--- config.mk ---
export PLATFORM = asap7
export DESIGN_NAME = shr_6sipo
export DESIGN_NICKNAME = d
export VERILOG_FILES = /design/src/rtl/shr_pkg.sv /design/src/rtl/shr_6sipo.sv
export SDC_FILE = /design/constraint.sdc
export NUM_CORES = 1
export LEC_CHECK = 0
export BUFFER_PORTS_ARGS = -buffer_cell BUFx2_ASAP7_75t_R
export CAP_MARGIN = 20
export CORE_UTILIZATION = 59
export CORNER = TC
export CTS_CLUSTER_DIAMETER = 10
export DETAILED_ROUTE_END_ITERATION = 8
export PLACE_DENSITY_LB_ADDON = 0.05
export RECOVER_POWER = 25
export SLEW_MARGIN = 20
export SYNTH_ARGS = -nofsm -noshare
export SYNTH_HDL_FRONTEND = slang
export SYNTH_SLANG_ARGS = --single-unit
--- constraint.sdc ---
# times in ps, capacitances in fF
create_clock -name CLK -period 320 [get_ports CLK]
set_input_delay 64 -clock CLK [delete_from_list [all_inputs] [get_ports CLK]]
set_output_delay 64 -clock CLK [all_outputs]
set_load 10 [all_outputs]
--- src/rtl/shr_pkg.sv ---
// Shared constants and types for the 6-bit LSB-first serial shifters.
// Holds word/counter widths and the receive FSM state encoding.
package shr_pkg;

    localparam int WORD_W = 6;
    localparam int CNT_W  = 3;

    localparam logic [CNT_W-1:0] LAST_BIT = CNT_W'(WORD_W - 1);

    typedef enum logic {
        IDLE  = 1'b0,
        SHIFT = 1'b1
    } state_t;

    // Complete receiver state in one register so checkers can bind to a single signal.
    typedef struct packed {
        state_t              fsm;
        logic [CNT_W-1:0]    cnt;
        logic [WORD_W-1:0]   sr;
    } rx_state_t;

endpackage

--- src/rtl/shr_6sipo.sv ---
// 6-bit LSB-first serial-in/parallel-out receiver with frame SYNC, a held output
// word with VALID/ACK hand-off, sticky overrun and a truncation (FERR) pulse.
module shr_6sipo
    import shr_pkg::*;
#(
    parameter bit OVR_KEEP = 1'b1
) (
    input  logic              CLK,
    input  logic              RST,
    input  logic              EN,
    input  logic              SYNC,
    input  logic              DIN,
    input  logic              ACK,
    output logic [WORD_W-1:0] DOUT,
    output logic              VALID,
    output logic              OVR,
    output logic              FERR
);

    rx_state_t         st;
    rx_state_t         st_nxt;
    logic              complete;
    logic              trunc;
    logic [WORD_W-1:0] word;

    always_ff @(posedge CLK or negedge RST) begin
        if (!RST) begin
            st <= '{fsm: IDLE, cnt: '0, sr: '0};
        end else begin
            st <= st_nxt;
        end
    end

    // New bits enter at the top so the first bit of a word ends up in bit 0.
    always_comb begin
        st_nxt   = st;
        complete = 1'b0;
        trunc    = 1'b0;
        word     = {DIN, st.sr[WORD_W-1:1]};
        if (EN) begin
            case (st.fsm)
                IDLE: begin
                    if (SYNC) begin
                        st_nxt.sr  = word;
                        st_nxt.cnt = CNT_W'(1);
                        st_nxt.fsm = SHIFT;
                    end
                end
                SHIFT: begin
                    st_nxt.sr = word;
                    if (SYNC) begin
                        st_nxt.cnt = CNT_W'(1);
                        trunc      = (st.cnt != '0);
                    end else if (st.cnt == LAST_BIT) begin
                        st_nxt.cnt = '0;
                        complete   = 1'b1;
                    end else begin
                        st_nxt.cnt = st.cnt + CNT_W'(1);
                    end
                end
            endcase
        end
    end

    // Hand-off: VALID means DOUT holds a word not yet taken; the word is taken on
    // any edge with VALID=1 and ACK=1. ACK while VALID=0 is ignored. A word that
    // completes on the taking edge replaces it directly and VALID stays high.
    always_ff @(posedge CLK or negedge RST) begin
        if (!RST) begin
            DOUT  <= '0;
            VALID <= 1'b0;
            OVR   <= 1'b0;
            FERR  <= 1'b0;
        end else begin
            FERR <= trunc;
            if (complete) begin
                if (!VALID || ACK) begin
                    DOUT  <= word;
                    VALID <= 1'b1;
                    if (VALID) begin
                        OVR <= 1'b0;
                    end
                end else begin
                    OVR <= 1'b1;
                    if (!OVR_KEEP) begin
                        DOUT <= word;
                    end
                end
            end else if (VALID && ACK) begin
                VALID <= 1'b0;
                OVR   <= 1'b0;
            end
        end
    end

endmodule

# Yosys cells after proc, flatten, opt, wreduce, memory -nomap -nowiden
# Index checks and enable logic that the tools add are counted.
# word_totals
register_bits,19
latchBits,0
ramBits,0
rom_bits,0
in_bits,6
mem_count,0
# classes
addsub,1
multipliers,0
div_mod_pow,0
order_cmp,0
n_eq_ne,4
shift,0
mux,18
bitwise_logic,1
n_reduce_logical,9
# ops
cell,count
9-bit case mux with 2 select lines,1
1-bit two-way mux,14
10-bit two-way mux,1
2-bit AND reduction,4
3-bit two-way mux,2
3-bit by 1-bit adder with 3-bit output (second input constant),1
3-bit == test (second input constant),1
3-bit != test (second input constant),1
3-bit nonzero test,1
2-bit by 1-bit != test with 1-bit output (second input constant),1
2-bit != test (second input constant),1
2-bit nonzero test,1
1-bit logical AND,1
1-bit zero test,1
1-bit logical OR,1
1-bit NOT,1

# Longest topological paths before layout
# Gate-level depths: netlist of run 1.
# depth
ltp_word,7
mapped_depth,4
depth_no_buf,4

# Least setup slack after synthesis of run 1
# Ideal clock, no wire load.
# synth_path
path_kind,register -> register
start,register st[6] (netlist bit)
end,register OVR
arrival_time_ps,188.6
setup_slack_ps,112.6
path_stages_with_launch,5
path_cell_list,DFFASRHQNx1 -> NOR2x2 -> AND5x2 -> AO21x1 -> OA21x2
# synth_between
elab_chain_len,7
elab_cells_between_ends,9
# synth_lines
element,line,rtl
start: declaration,shr_6sipo.sv:20,rx_state_t st;
start signal: assignment,shr_6sipo.sv:28,"st <= '{fsm: IDLE, cnt: '0, sr: '0};"
start signal: assignment,shr_6sipo.sv:30,st <= st_nxt;
3-bit == test *,shr_6sipo.sv:54,end else if (st.cnt == LAST_BIT) begin
1-bit two-way mux *,shr_6sipo.sv:54,
1-bit two-way mux *,shr_6sipo.sv:51,if (SYNC) begin
1-bit two-way mux *,shr_6sipo.sv:41,case (st.fsm)
1-bit two-way mux *,shr_6sipo.sv:40,if (EN) begin
3-bit != test (no line) or 2-bit nonzero test (tied branches),--,
2-bit AND reduction (no line),--,
end signal: assignment,shr_6sipo.sv:72,OVR <= 1'b0;
end signal: assignment,shr_6sipo.sv:81,OVR <= 1'b0;
end signal: assignment,shr_6sipo.sv:84,OVR <= 1'b1;
end: declaration,shr_6sipo.sv:16,"output logic OVR,"
# Every way passes the cells marked *; elsewhere a longest branch is shown, timed or not.
# A chain may end at the register's enable or synchronous reset.

# Final worst setup path of run 1
# layout_path
start,register VALID
end,output port VALID
# layout_rtl
element,line,rtl
start: declaration,shr_6sipo.sv:15,"output logic VALID,"
start signal: assignment,shr_6sipo.sv:71,VALID <= 1'b0;
start signal: assignment,shr_6sipo.sv:79,VALID <= 1'b1;
start signal: assignment,shr_6sipo.sv:90,VALID <= 1'b0;
# No word-level cell between the ends.

==> implementation parameters, run 1 <==
Parameter                              Value

Route
  Length of the first detailed-routing pass in iterations ... 3
  Post-DR wirelength/cell ... around 1.1 um
  Highest metal layer with signal wires ... M5
  M4 wire len ... 17 um
  Initial drt markers ... 10
  Wire length on M2 ... 61 um
  Number of vias after detailed routing ... approximately 740
  M3 WL post-DR ... between 70 and 80 um
  DRC violations left ... 0
  Total wire length after detailed routing ... 162 um
  Detail Route Antenna Nets ... 0
  Routed via count divided by cell count ... roughly 5.2

Setup path
  Crit path depth ... 2
  Data arrival time of the critical path ... between 150 and 200 ps
  Crit-path max cell delay ... roughly 70 ps
  Critical path type ... flop to output port
  Endpoint required time on the critical path ... about 260 ps
  Total buffers and inverters traversed by the critical path ... 2
  Crit-path leading delay family ... flip-flops
  Critical Path Slowest Stage Cell ... DFFASRHQNx1_ASAP7_75t_R
  Category of the worst setup path launch point ... flop
  Register-to-register setup slack ... between 100 and 150 ps
  Maximum fanout count along the critical path ... 3
  Depth of the worst register-to-register path ... 4
  Chain of cells forming the critical path ... INVx1 > BUFx2
  Endpoint type of the worst setup path ... output port

Clock tree
  Total CTS buffers ... 3
  Clock buffer depth ... 2
  Root Buffer ... BUFx2_ASAP7_75t_R
  Post-cts repair resize count ... 0
  Total setup buffers inserted after CTS ... 0
  Post-cts hold buffer count ... 0
  Clock transition at the registers of the reported paths ... roughly 30 ps
  CTS tree ... done
  Sinks on Clock Net ... 18
  H-tree lvl count ... 1
  Clock latency of the later-clocked register in the worst-skew pair ... roughly 44 ps

Outcome
  Status ... completed

Synthesis
  Count of yosys warnings during synthesis ... 1
  Dominant register cell in the synthesized netlist ... DFFASRHQNx1_ASAP7_75t_R
  Average cell area after synthesis ... around 0.16 um2
  Post-synthesis register bit count ... 18
  Mapped cell area ... roughly 12 um2
  Distinct cells, synth ... 18
  Instance count of the mapped netlist ... 76
  Sequential fraction of the synthesis area ... 56.9%
  Top area cells in the synthesized netlist ... DFFASRHQNx1_ASAP7_75t_R (57%), AOI21x1_ASAP7_75t_R (9.7%), AND3x1_ASAP7_75t_R (7.3%)
  Synth top area share ... 56.9%
  Top cell type by total area after synthesis ... DFFASRHQNx1_ASAP7_75t_R
  Async set-or-reset flop fraction in the synthesized netlist ... 100%

Layout
  Net count, final ... about 120
  Diodes inserted ... 0
  Layout overhead on the synthesized area ... 24.5%
  Final std cell area, no fill ... 14.9 um2
  Commonest cells after routing, fill and taps aside ... DFFASRHQNx1_ASAP7_75t_R (18), TIEHIx1_ASAP7_75t_R (18), BUFx2_ASAP7_75t_R (17)
  Final cell count without fillers ... between 100 and 150
  Layout cell share with drive strength beyond 1 ... 27.3%

STA
  Final Hold Viols ... 0
  Unrepaired setup endpoints after global routing ... false
  Final Worst Setup Slack ... 78.1 ps
  Worst clock skew on the final layout ... ~3.5 ps
  Final sum of negative setup slack ... 0 ps
  Part of the cycle the worst path needs ... roughly three quarters
  Count of endpoints failing setup in the final report ... 0
  Worst Max-Slew Pin Slew ... 74.0 ps
  Period minus WS final ... 242 ps
  Total count of max-transition violations in the final report ... 0
  Fmax ... about 4.1 GHz
  Worst relative slew slack ... between 70 and 80%

Power and ir drop
  Largest voltage drop on the vdd net ... about 4.7 mV
  Total power divided by cell area ... approximately 14000 nW/um2
  Total power draw ... about 200 uW
  Leakage component of the power ... 0.00980 uW

Placed design
  Cell total after placement ... roughly 140
  Total cell area at the placement stage ... 14.6 um2
  Detailed Place HPWL ... roughly 140 um
  GPL Wtd Cong ... roughly 0.48
  PortBufs ... 14
  Pre-CTS setup slack ... just over 100 ps

Die
  Height of the die ... 6.51 um
  Row Count ... 16
  Initial core utilization ... between 60% and 70%
  Boundary pin count ... 15
  Die area ... about 42 um2
  Floorplan die width ... ~6.5 um
  Core area ... ~19 um2

Hold path
  Type of the most critical hold path ... input port to asynchronous set/reset pin

GRT
  Total grt overflow ... 0
  Pin count of the biggest net entering global routing ... 19
  First-pass GRT wire length ... 282 um
  All-Layer GR Usage ... 5.29%
  Via count of the first global-routing pass ... 700

Flow run
  Reported max-cap violation count ... 0
[flip-flops by register name (all words and copies together) (netlist names)]
name and count:
st 9, DOUT 6, FERR 1, OVR 1, VALID 1
[cell families (layout without fill, tap and decap cells)]
family                 after synthesis  count (layout)  synth area share (%)
AOI/OAI and AO/OA                   21              21                  18.6
and+or+nand+nor                     20              20                  17.4
buffers and inverters               16              33                  6.80
other                                1              18                 0.365
DFF                                 18              18                  56.9
[per-stage QoR]
step | hold WS (ps) | utilization, %
global placement | 57.3 | 75.2
finish | 21.4 | 77.2
floorplan | 42.8 | -
CTS | 22.2 | 77.2
detailed placement | 57.7 | 75.2
global route | 19.8 | 77.2
[cells in the mapped netlist (2+ instances only)]
cell,count
DFFASRHQNx1_ASAP7_75t_R,18
INVx1_ASAP7_75t_R,14
AND3x1_ASAP7_75t_R,10
AOI21x1_ASAP7_75t_R,10
AO21x1_ASAP7_75t_R,6
AND2x2_ASAP7_75t_R,4
OA21x2_ASAP7_75t_R,2
OAI21x1_ASAP7_75t_R,2
[layer usage]
metal / up-vias / track usage, %
M7: - / 0
M6: 0 / 0
M5: 0 / 2.36
M4: 9 / 2.30
M3: 31 / 10.2
M2: 402 / 11.3
M1: 296 / -
[where the power goes]
group          leakage, uW  switching, uW  internal (uW)
logic              0.00612           54.7           22.0
registers          0.00324           11.6           76.8
clock network     0.000443           19.5           20.1
total              0.00980           85.8            119
[path summary, 6_finish.rpt]
path,startpoint,endpoint
setup / recovery,VALID$_DFFE_PN0P_,VALID
hold / removal,RST,st[8]$_DFFE_PN0P_
setup reg to reg,st[6]$_DFFE_PN0P_,OVR$_DFFE_PN0P_
hold reg to reg,st[1]$_DFFE_PN0P_,st[1]$_DFFE_PN0P_
max in group asynchronous,RST,DOUT[1]$_DFFE_PN0P_
min in group CLK,DIN,st[5]$_DFFE_PN0P_
[cell type report]
type / instances / area [um2]
fillers: 104 / 4.42
flip-flops and latches: 18 / 6.82
inverters: 15 / 0.671
repair buffers: 14 / 1.02
tie cells: 18 / 0.787
well taps: 32 / 0.933
multi-input cells: 41 / 4.32
clock buffers: 4 / 0.394
[worst reg2reg max path: stages, from the launching register on]
cell	delay, ps
DFFASRHQNx1_ASAP7_75t_R	80
NOR2x2_ASAP7_75t_R	21
AND5x2_ASAP7_75t_R	56
AO21x1_ASAP7_75t_R	25
OA21x2_ASAP7_75t_R	21
Power figures use the tool's default switching activity.
==> run 2: changes to the inputs <==
--- a/config.mk
+++ b/config.mk
@@ -7,7 +7,7 @@
 export LEC_CHECK = 0
 export BUFFER_PORTS_ARGS = -buffer_cell BUFx2_ASAP7_75t_R
 export CAP_MARGIN = 20
-export CORE_UTILIZATION = 59
+export CORE_UTILIZATION = 54
 export CORNER = TC
 export CTS_CLUSTER_DIAMETER = 10
 export DETAILED_ROUTE_END_ITERATION = 8
==> constraint.sdc (replaced) <==
# times in ps, capacitances in fF
create_clock -name CLK -period 230 [get_ports CLK]
set_input_delay 46 -clock CLK [delete_from_list [all_inputs] [get_ports CLK]]
set_output_delay 46 -clock CLK [all_outputs]
set_load 10 [all_outputs]
==> run 2 against run 1 <==
  * Clock skew up 0.63 ps
  * Worst hold slack worse by 20 ps
  * Register-to-register slack worse by 95 ps
  * Largest power group unchanged
==> implementation parameters, run 2 (same netlist as run 1, synthesis figures left out) <==
Parameter                              Value

Die
  Row Count ... 17
  Height of the die ... roughly 6.7 um
  Core area ... 21.3 um2
  Initial core utilization ... a little under three fifths
  Die area ... 45.1 um2
  Floorplan die width ... roughly 6.7 um
  Boundary pin count ... 15

STA
  Final Hold Viols ... 0
  Part of the cycle the worst path needs ... 96.1%
  Total count of max-transition violations in the final report ... 0
  Period minus WS final ... between 200 and 250 ps
  Count of endpoints failing setup in the final report ... 0
  Fmax ... ~4.5 GHz
  Final Worst Setup Slack ... 8.96 ps
  Worst Max-Slew Pin Slew ... roughly 76 ps
  Worst clock skew on the final layout ... a little over 4 ps
  Final sum of negative setup slack ... 0 ps
  Worst relative slew slack ... around three quarters
  Post-Route Hold Slack ... about 1.7 ps
  Unrepaired setup endpoints after global routing ... false

GRT
  Pin count of the biggest net entering global routing ... 19
  Via count of the first global-routing pass ... between 700 and 800
  All-Layer GR Usage ... 5.61%
  Total grt overflow ... 0
  First-pass GRT wire length ... just over 300 um

Layout
  Net count, final ... roughly 120
  Layout cell share with drive strength beyond 1 ... a little over a quarter
  Filler Cell Count ... 109
  Biggest regs ... st x9, DOUT x6
  Commonest cells after routing, fill and taps aside ... DFFASRHQNx1_ASAP7_75t_R (18), TIEHIx1_ASAP7_75t_R (18), BUFx2_ASAP7_75t_R (16)
  Layout overhead on the synthesized area ... 25.2%
  Register ranked first by flip-flop count ... st
  Largest register FFs ... 9
  Diodes inserted ... 0
  Final cell count without fillers ... around 140

Setup path
  Data arrival time of the critical path ... roughly 250 ps
  Crit-path max cell delay ... roughly 80 ps
  Endpoint type of the worst setup path ... flop
  Critical Path Slowest Stage Cell ... DFFASRHQNx1_ASAP7_75t_R
  Category of the worst setup path launch point ... flop
  Endpoint required time on the critical path ... between 200 and 300 ps
  Critical path type ... flop to flop
  Chain of cells forming the critical path ... NOR2x2 > AND5x2 > AND3x1 > AO21x2
  Maximum fanout count along the critical path ... 9

Power and ir drop
  Largest voltage drop on the vdd net ... between 6 and 7 mV
  Total power divided by cell area ... approximately 19000 nW/um2
  Sequential share of power ... between 40% and 50%
  Total internal power ... between 150 and 200 uW
  Total power draw ... 287 uW
  Share of power burned in the clock network ... roughly 20%
  Leakage component of the power ... approximately 0.0099 uW
  Combinational share of power ... between 30% and 40%
  Net switching share of the total power ... a little over two fifths
  Power dissipated by switching net loads ... around 120 uW

Placed design
  Pre-CTS setup slack ... around 16 ps
  Detailed Place HPWL ... approximately 140 um
  Cell total after placement ... 140
  PortBufs ... 14
  GPL Wtd Cong ... 0.496

Route
  Post-DR wirelength/cell ... about 1.3 um
  Routed via count divided by cell count ... ~5.5
  DRC violations left ... 0
  Number of vias after detailed routing ... 789
  M3 WL post-DR ... roughly 90 um
  Wire length on M2 ... roughly 60 um
  Detail Route Antenna Nets ... 0
  Length of the first detailed-routing pass in iterations ... 2
  Initial drt markers ... 21
  Total wire length after detailed routing ... around 180 um
  M4 wire len ... 19 um

Clock tree
  Root Buffer ... BUFx2_ASAP7_75t_R
  Clock transition at the registers of the reported paths ... roughly 31 ps
  H-tree lvl count ... 1
  Post-cts repair resize count ... 0
  Clock buffer depth ... 2
  Total CTS buffers ... 3
  Post-cts hold buffer count ... 0
  CTS tree ... done
  Clock latency of the later-clocked register in the worst-skew pair ... ~46 ps
  Sinks on Clock Net ... 18
  Total setup buffers inserted after CTS ... 0

Hold path
  Type of the most critical hold path ... input port to asynchronous set/reset pin

Flow run
  Reported max-cap violation count ... 0

Outcome
  Status ... completed
[run 2: changes by cell type in the layout (fill, tap and decap cells not counted)]
cell               delta
BUFx2_ASAP7_75t_R     -1
BUFx3_ASAP7_75t_R     +1
[run 2: metal layers]
| layer | track usage [%] | part of all wire, % | up-vias |
|---|---|---|---|
| M1 | - | - | 296 |
| M2 | 10.7 | 33 | 440 |
| M3 | 11.0 | 50 | 38 |
| M4 | 2.92 | 11 | 13 |
| M5 | 3.28 | 5.0 | 2 |
| M6 | 0 | 0 | 0 |
| M7 | 0 | 0 | - |
[run 2: path summary, 6_finish.rpt]
kind / startpoint / slack (ps) / depth (start not counted) / end
setup / recovery: st[6]$_DFFE_PN0P_ / 9 / 4 / DOUT[5]$_DFFE_PN0P_
hold / removal: RST / 2 / 1 / VALID$_DFFE_PN0P_
setup reg to reg: st[6]$_DFFE_PN0P_ / 9 / 4 / DOUT[5]$_DFFE_PN0P_
hold reg to reg: DOUT[0]$_DFFE_PN0P_ / 56 / 1 / DOUT[0]$_DFFE_PN0P_
max in group asynchronous: RST / 205 / 1 / st[5]$_DFFE_PN0P_
min in group CLK: DIN / 18 / 2 / st[5]$_DFFE_PN0P_
[run 2: layout make-up]
| type | count | area [um2] | share of cell area (%) |
|---|---|---|---|
| tie | 18 | 0.787 | 5.24 |
| inverter | 15 | 0.671 | 4.47 |
| clock buffer | 4 | 0.394 | 2.62 |
| timing repair buffer | 14 | 1.04 | 6.89 |
| sequential | 18 | 6.82 | 45.4 |
| multi-input combinational | 41 | 4.32 | 28.7 |
| tap | 34 | 0.991 | 6.60 |
[run 2: per-stage QoR]
stage,instance area (um2),util [%]
2_1_floorplan,12.7,-
3_3_place_gp,14.6,68.5
3_5_place_dp,14.6,68.5
4_1_cts,15.0,70.4
5_1_grt,15.0,70.5
6_report,15.0,70.5
[run 2: worst max-delay path: cells and delay by family, from the launching register on]
kind	cells	cell delay, ps
flops	1	80
compound gates	1	17
simple gates	3	107
[run 2: power by group through the flow]
stage / logic (uW) / registers (uW) / clock network (uW)
6_report: 107 / 123 / 56.2
5_1_grt: 111 / 125 / 59.3
4_1_cts: 108 / 123 / 56.7
3_5_place_dp: 108 / 126 / 0
3_3_place_gp: 107 / 125 / 0
2_1_floorplan: 86.5 / 123 / 0
==> run 3: changes to the inputs <==
--- a/config.mk
+++ b/config.mk
@@ -7,13 +7,12 @@
 export LEC_CHECK = 0
 export BUFFER_PORTS_ARGS = -buffer_cell BUFx2_ASAP7_75t_R
 export CAP_MARGIN = 20
-export CORE_UTILIZATION = 54
+export CORE_UTILIZATION = 30
 export CORNER = TC
 export CTS_CLUSTER_DIAMETER = 10
 export DETAILED_ROUTE_END_ITERATION = 8
 export PLACE_DENSITY_LB_ADDON = 0.05
 export RECOVER_POWER = 25
-export SLEW_MARGIN = 20
 export SYNTH_ARGS = -nofsm -noshare
 export SYNTH_HDL_FRONTEND = slang
 export SYNTH_SLANG_ARGS = --single-unit
==> run 3 against run 2 <==
  * Combinational power about the same
  * Register-to-register slack improved by 5 ps
  * Clock skew decreased by 0.92 ps
  * Core utilization decreased by 31 points
  * Sequential power about the same
  * First-iteration DRC count decreased by 43%
  * Wire length increased by 1.7%
  * Largest cell class unchanged
==> implementation parameters, run 3 (same netlist as run 1, synthesis figures left out) <==
Parameter                              Value

Outcome
  Status ... completed

Clock tree
  Root Buffer ... BUFx2_ASAP7_75t_R
  H-tree lvl count ... 1
  CTS tree ... done
  Clock latency of the later-clocked register in the worst-skew pair ... approximately 44 ps
  Clock transition at the registers of the reported paths ... between 20 and 30 ps
  Total CTS buffers ... 3
  Total setup buffers inserted after CTS ... 0
  Post-cts hold buffer count ... 0
  Post-cts repair resize count ... 0
  Sinks on Clock Net ... 18
  Clock buffer depth ... 2

Power and ir drop
  Total power divided by cell area ... around 18000 nW/um2
  Largest voltage drop on the vdd net ... approximately 3.0 mV
  Combinational share of power ... 39.8%
  Total power draw ... between 200 and 300 uW
  Power dissipated by switching net loads ... 118 uW
  Sequential share of power ... 45.5%
  Leakage component of the power ... 0.00957 uW
  Total internal power ... 151 uW
  Share of power burned in the clock network ... between 10% and 20%
  Net switching share of the total power ... a little over two fifths

GRT
  Pin count of the biggest net entering global routing ... 19
  First-pass GRT wire length ... between 300 and 400 um
  All-Layer GR Usage ... under 10%
  Via count of the first global-routing pass ... 694
  Total grt overflow ... 0

STA
  Worst clock skew on the final layout ... 3.23 ps
  Final sum of negative setup slack ... 0 ps
  Count of endpoints failing setup in the final report ... 0
  Period minus WS final ... 221 ps
  Total count of max-transition violations in the final report ... 0
  Worst relative slew slack ... 75.3%
  Final Hold Viols ... 0
  Fmax ... 4.53 GHz
  Worst Max-Slew Pin Slew ... 79.1 ps
  Unrepaired setup endpoints after global routing ... false
  Part of the cycle the worst path needs ... 96.1%

Route
  Number of vias after detailed routing ... roughly 730
  DRC violations left ... 0
  Post-DR wirelength/cell ... roughly 1.2 um
  Initial drt markers ... 12
  Detail Route Antenna Nets ... 0
  Length of the first detailed-routing pass in iterations ... 3
  Routed via count divided by cell count ... around 4.7
  Total wire length after detailed routing ... around 180 um

Layout
  Biggest regs ... st x9, DOUT x6
  Register ranked first by flip-flop count ... st
  Commonest cells after routing, fill and taps aside ... DFFASRHQNx1_ASAP7_75t_R (18), TIEHIx1_ASAP7_75t_R (18), BUFx2_ASAP7_75t_R (17)
  Diodes inserted ... 0
  Largest register FFs ... 9
  Filler Cell Count ... roughly 220
  Net count, final ... about 120
  Layout cell share with drive strength beyond 1 ... about a quarter
  Layout overhead on the synthesized area ... 26.5%

Placed design
  PortBufs ... 14
  GPL Wtd Cong ... around 0.46
  Detailed Place HPWL ... around 150 um

Hold path
  Type of the most critical hold path ... input port to asynchronous set/reset pin

Setup path
  Category of the worst setup path launch point ... flop
  Endpoint type of the worst setup path ... output port
  Crit-path max cell delay ... just under 70 ps
  Critical Path Slowest Stage Cell ... DFFASRHQNx1_ASAP7_75t_R
  Critical path type ... flop to output port
  Data arrival time of the critical path ... between 150 and 200 ps
  Total buffers and inverters traversed by the critical path ... 2
  Maximum fanout count along the critical path ... 3
  Crit-path leading delay family ... flip-flops
  Chain of cells forming the critical path ... INVx1 > BUFx2
  Endpoint required time on the critical path ... about 180 ps

Die
  Height of the die ... 8.32 um
  Row Count ... 23
  Die area ... 69.3 um2
  Core area ... 38.9 um2
  Initial core utilization ... 30.8%
  Boundary pin count ... 15
  Floorplan die width ... 8.32 um

Flow run
  Reported max-cap violation count ... 0
run 3: cell types whose count changed in the layout (fill, tap and decap cells not counted):
cell,before,now
BUFx2_ASAP7_75t_R,16,17
BUFx8_ASAP7_75t_R,1,0
BUFx3_ASAP7_75t_R,1,0
run 3: metal layers:
metal	routed length, um	track usage (%)	up-vias
M1	-	-	295
M2	74	7.05	398
M3	88	7.22	26
M4	10	1.59	13
M5	9	1.92	0
M6	0	0	0
M7	0	0	-
run 3: worst paths after layout:
kind / from / end / slack [ps] / depth (start not counted)
max: VALID$_DFFE_PN0P_ / VALID / 9 / 2
min: RST / st[9]$_DFFE_PN0P_ / 6 / 1
max reg2reg: st[6]$_DFFE_PN0P_ / OVR$_DFFE_PN0P_ / 14 / 4
min reg2reg: DOUT[3]$_DFFE_PN0P_ / DOUT[3]$_DFFE_PN0P_ / 56 / 1
max in group asynchronous: RST / st[1]$_DFFE_PN0P_ / 202 / 1
min in group CLK: DIN / st[5]$_DFFE_PN0P_ / 22 / 2
run 3: worst reg2reg max path, delay by kind of cell, from the launching register on:
| family | cells | stage delay (ps) |
|---|---|---|
| DFF | 1 | 79 |
| and+or+nand+nor | 2 | 77 |
| AOI/OAI and AO/OA | 2 | 47 |
run 3: final cells by class:
| class | count | area (um2) | area share (%) |
|---|---|---|---|
| tie cells | 18 | 0.787 | 5.19 |
| inverters | 15 | 0.671 | 4.42 |
| repair buffers | 14 | 1.02 | 6.72 |
| clock buffers | 3 | 0.219 | 1.44 |
| well taps | 46 | 1.34 | 8.84 |
| flip-flops and latches | 18 | 6.82 | 45.0 |
| multi-input cells | 41 | 4.32 | 28.4 |
run 3: power by group through the flow:
stage	Sequential (uW)	Combinational (uW)	Clock, uW
floorplan	123	86.5	0
global placement	126	108	0
detailed placement	126	108	0
CTS	123	108	41.6
global route	124	111	43.9
finish	122	107	39.7
run 3: stage by stage:
step           hold slack [ps]  cell area [um2]  util, %  worst slack, ps  std cells
6_report                  6.33             15.2     39.0             9.03        155
5_1_grt                   5.83             15.2     39.0             3.10        155
4_1_cts                   6.61             15.2     39.0             6.94        155
3_5_place_dp              58.4             15.0     38.5             15.1        152
3_3_place_gp              58.4             15.0     38.5             18.8        152
2_1_floorplan             24.8             12.7        -             22.6         93
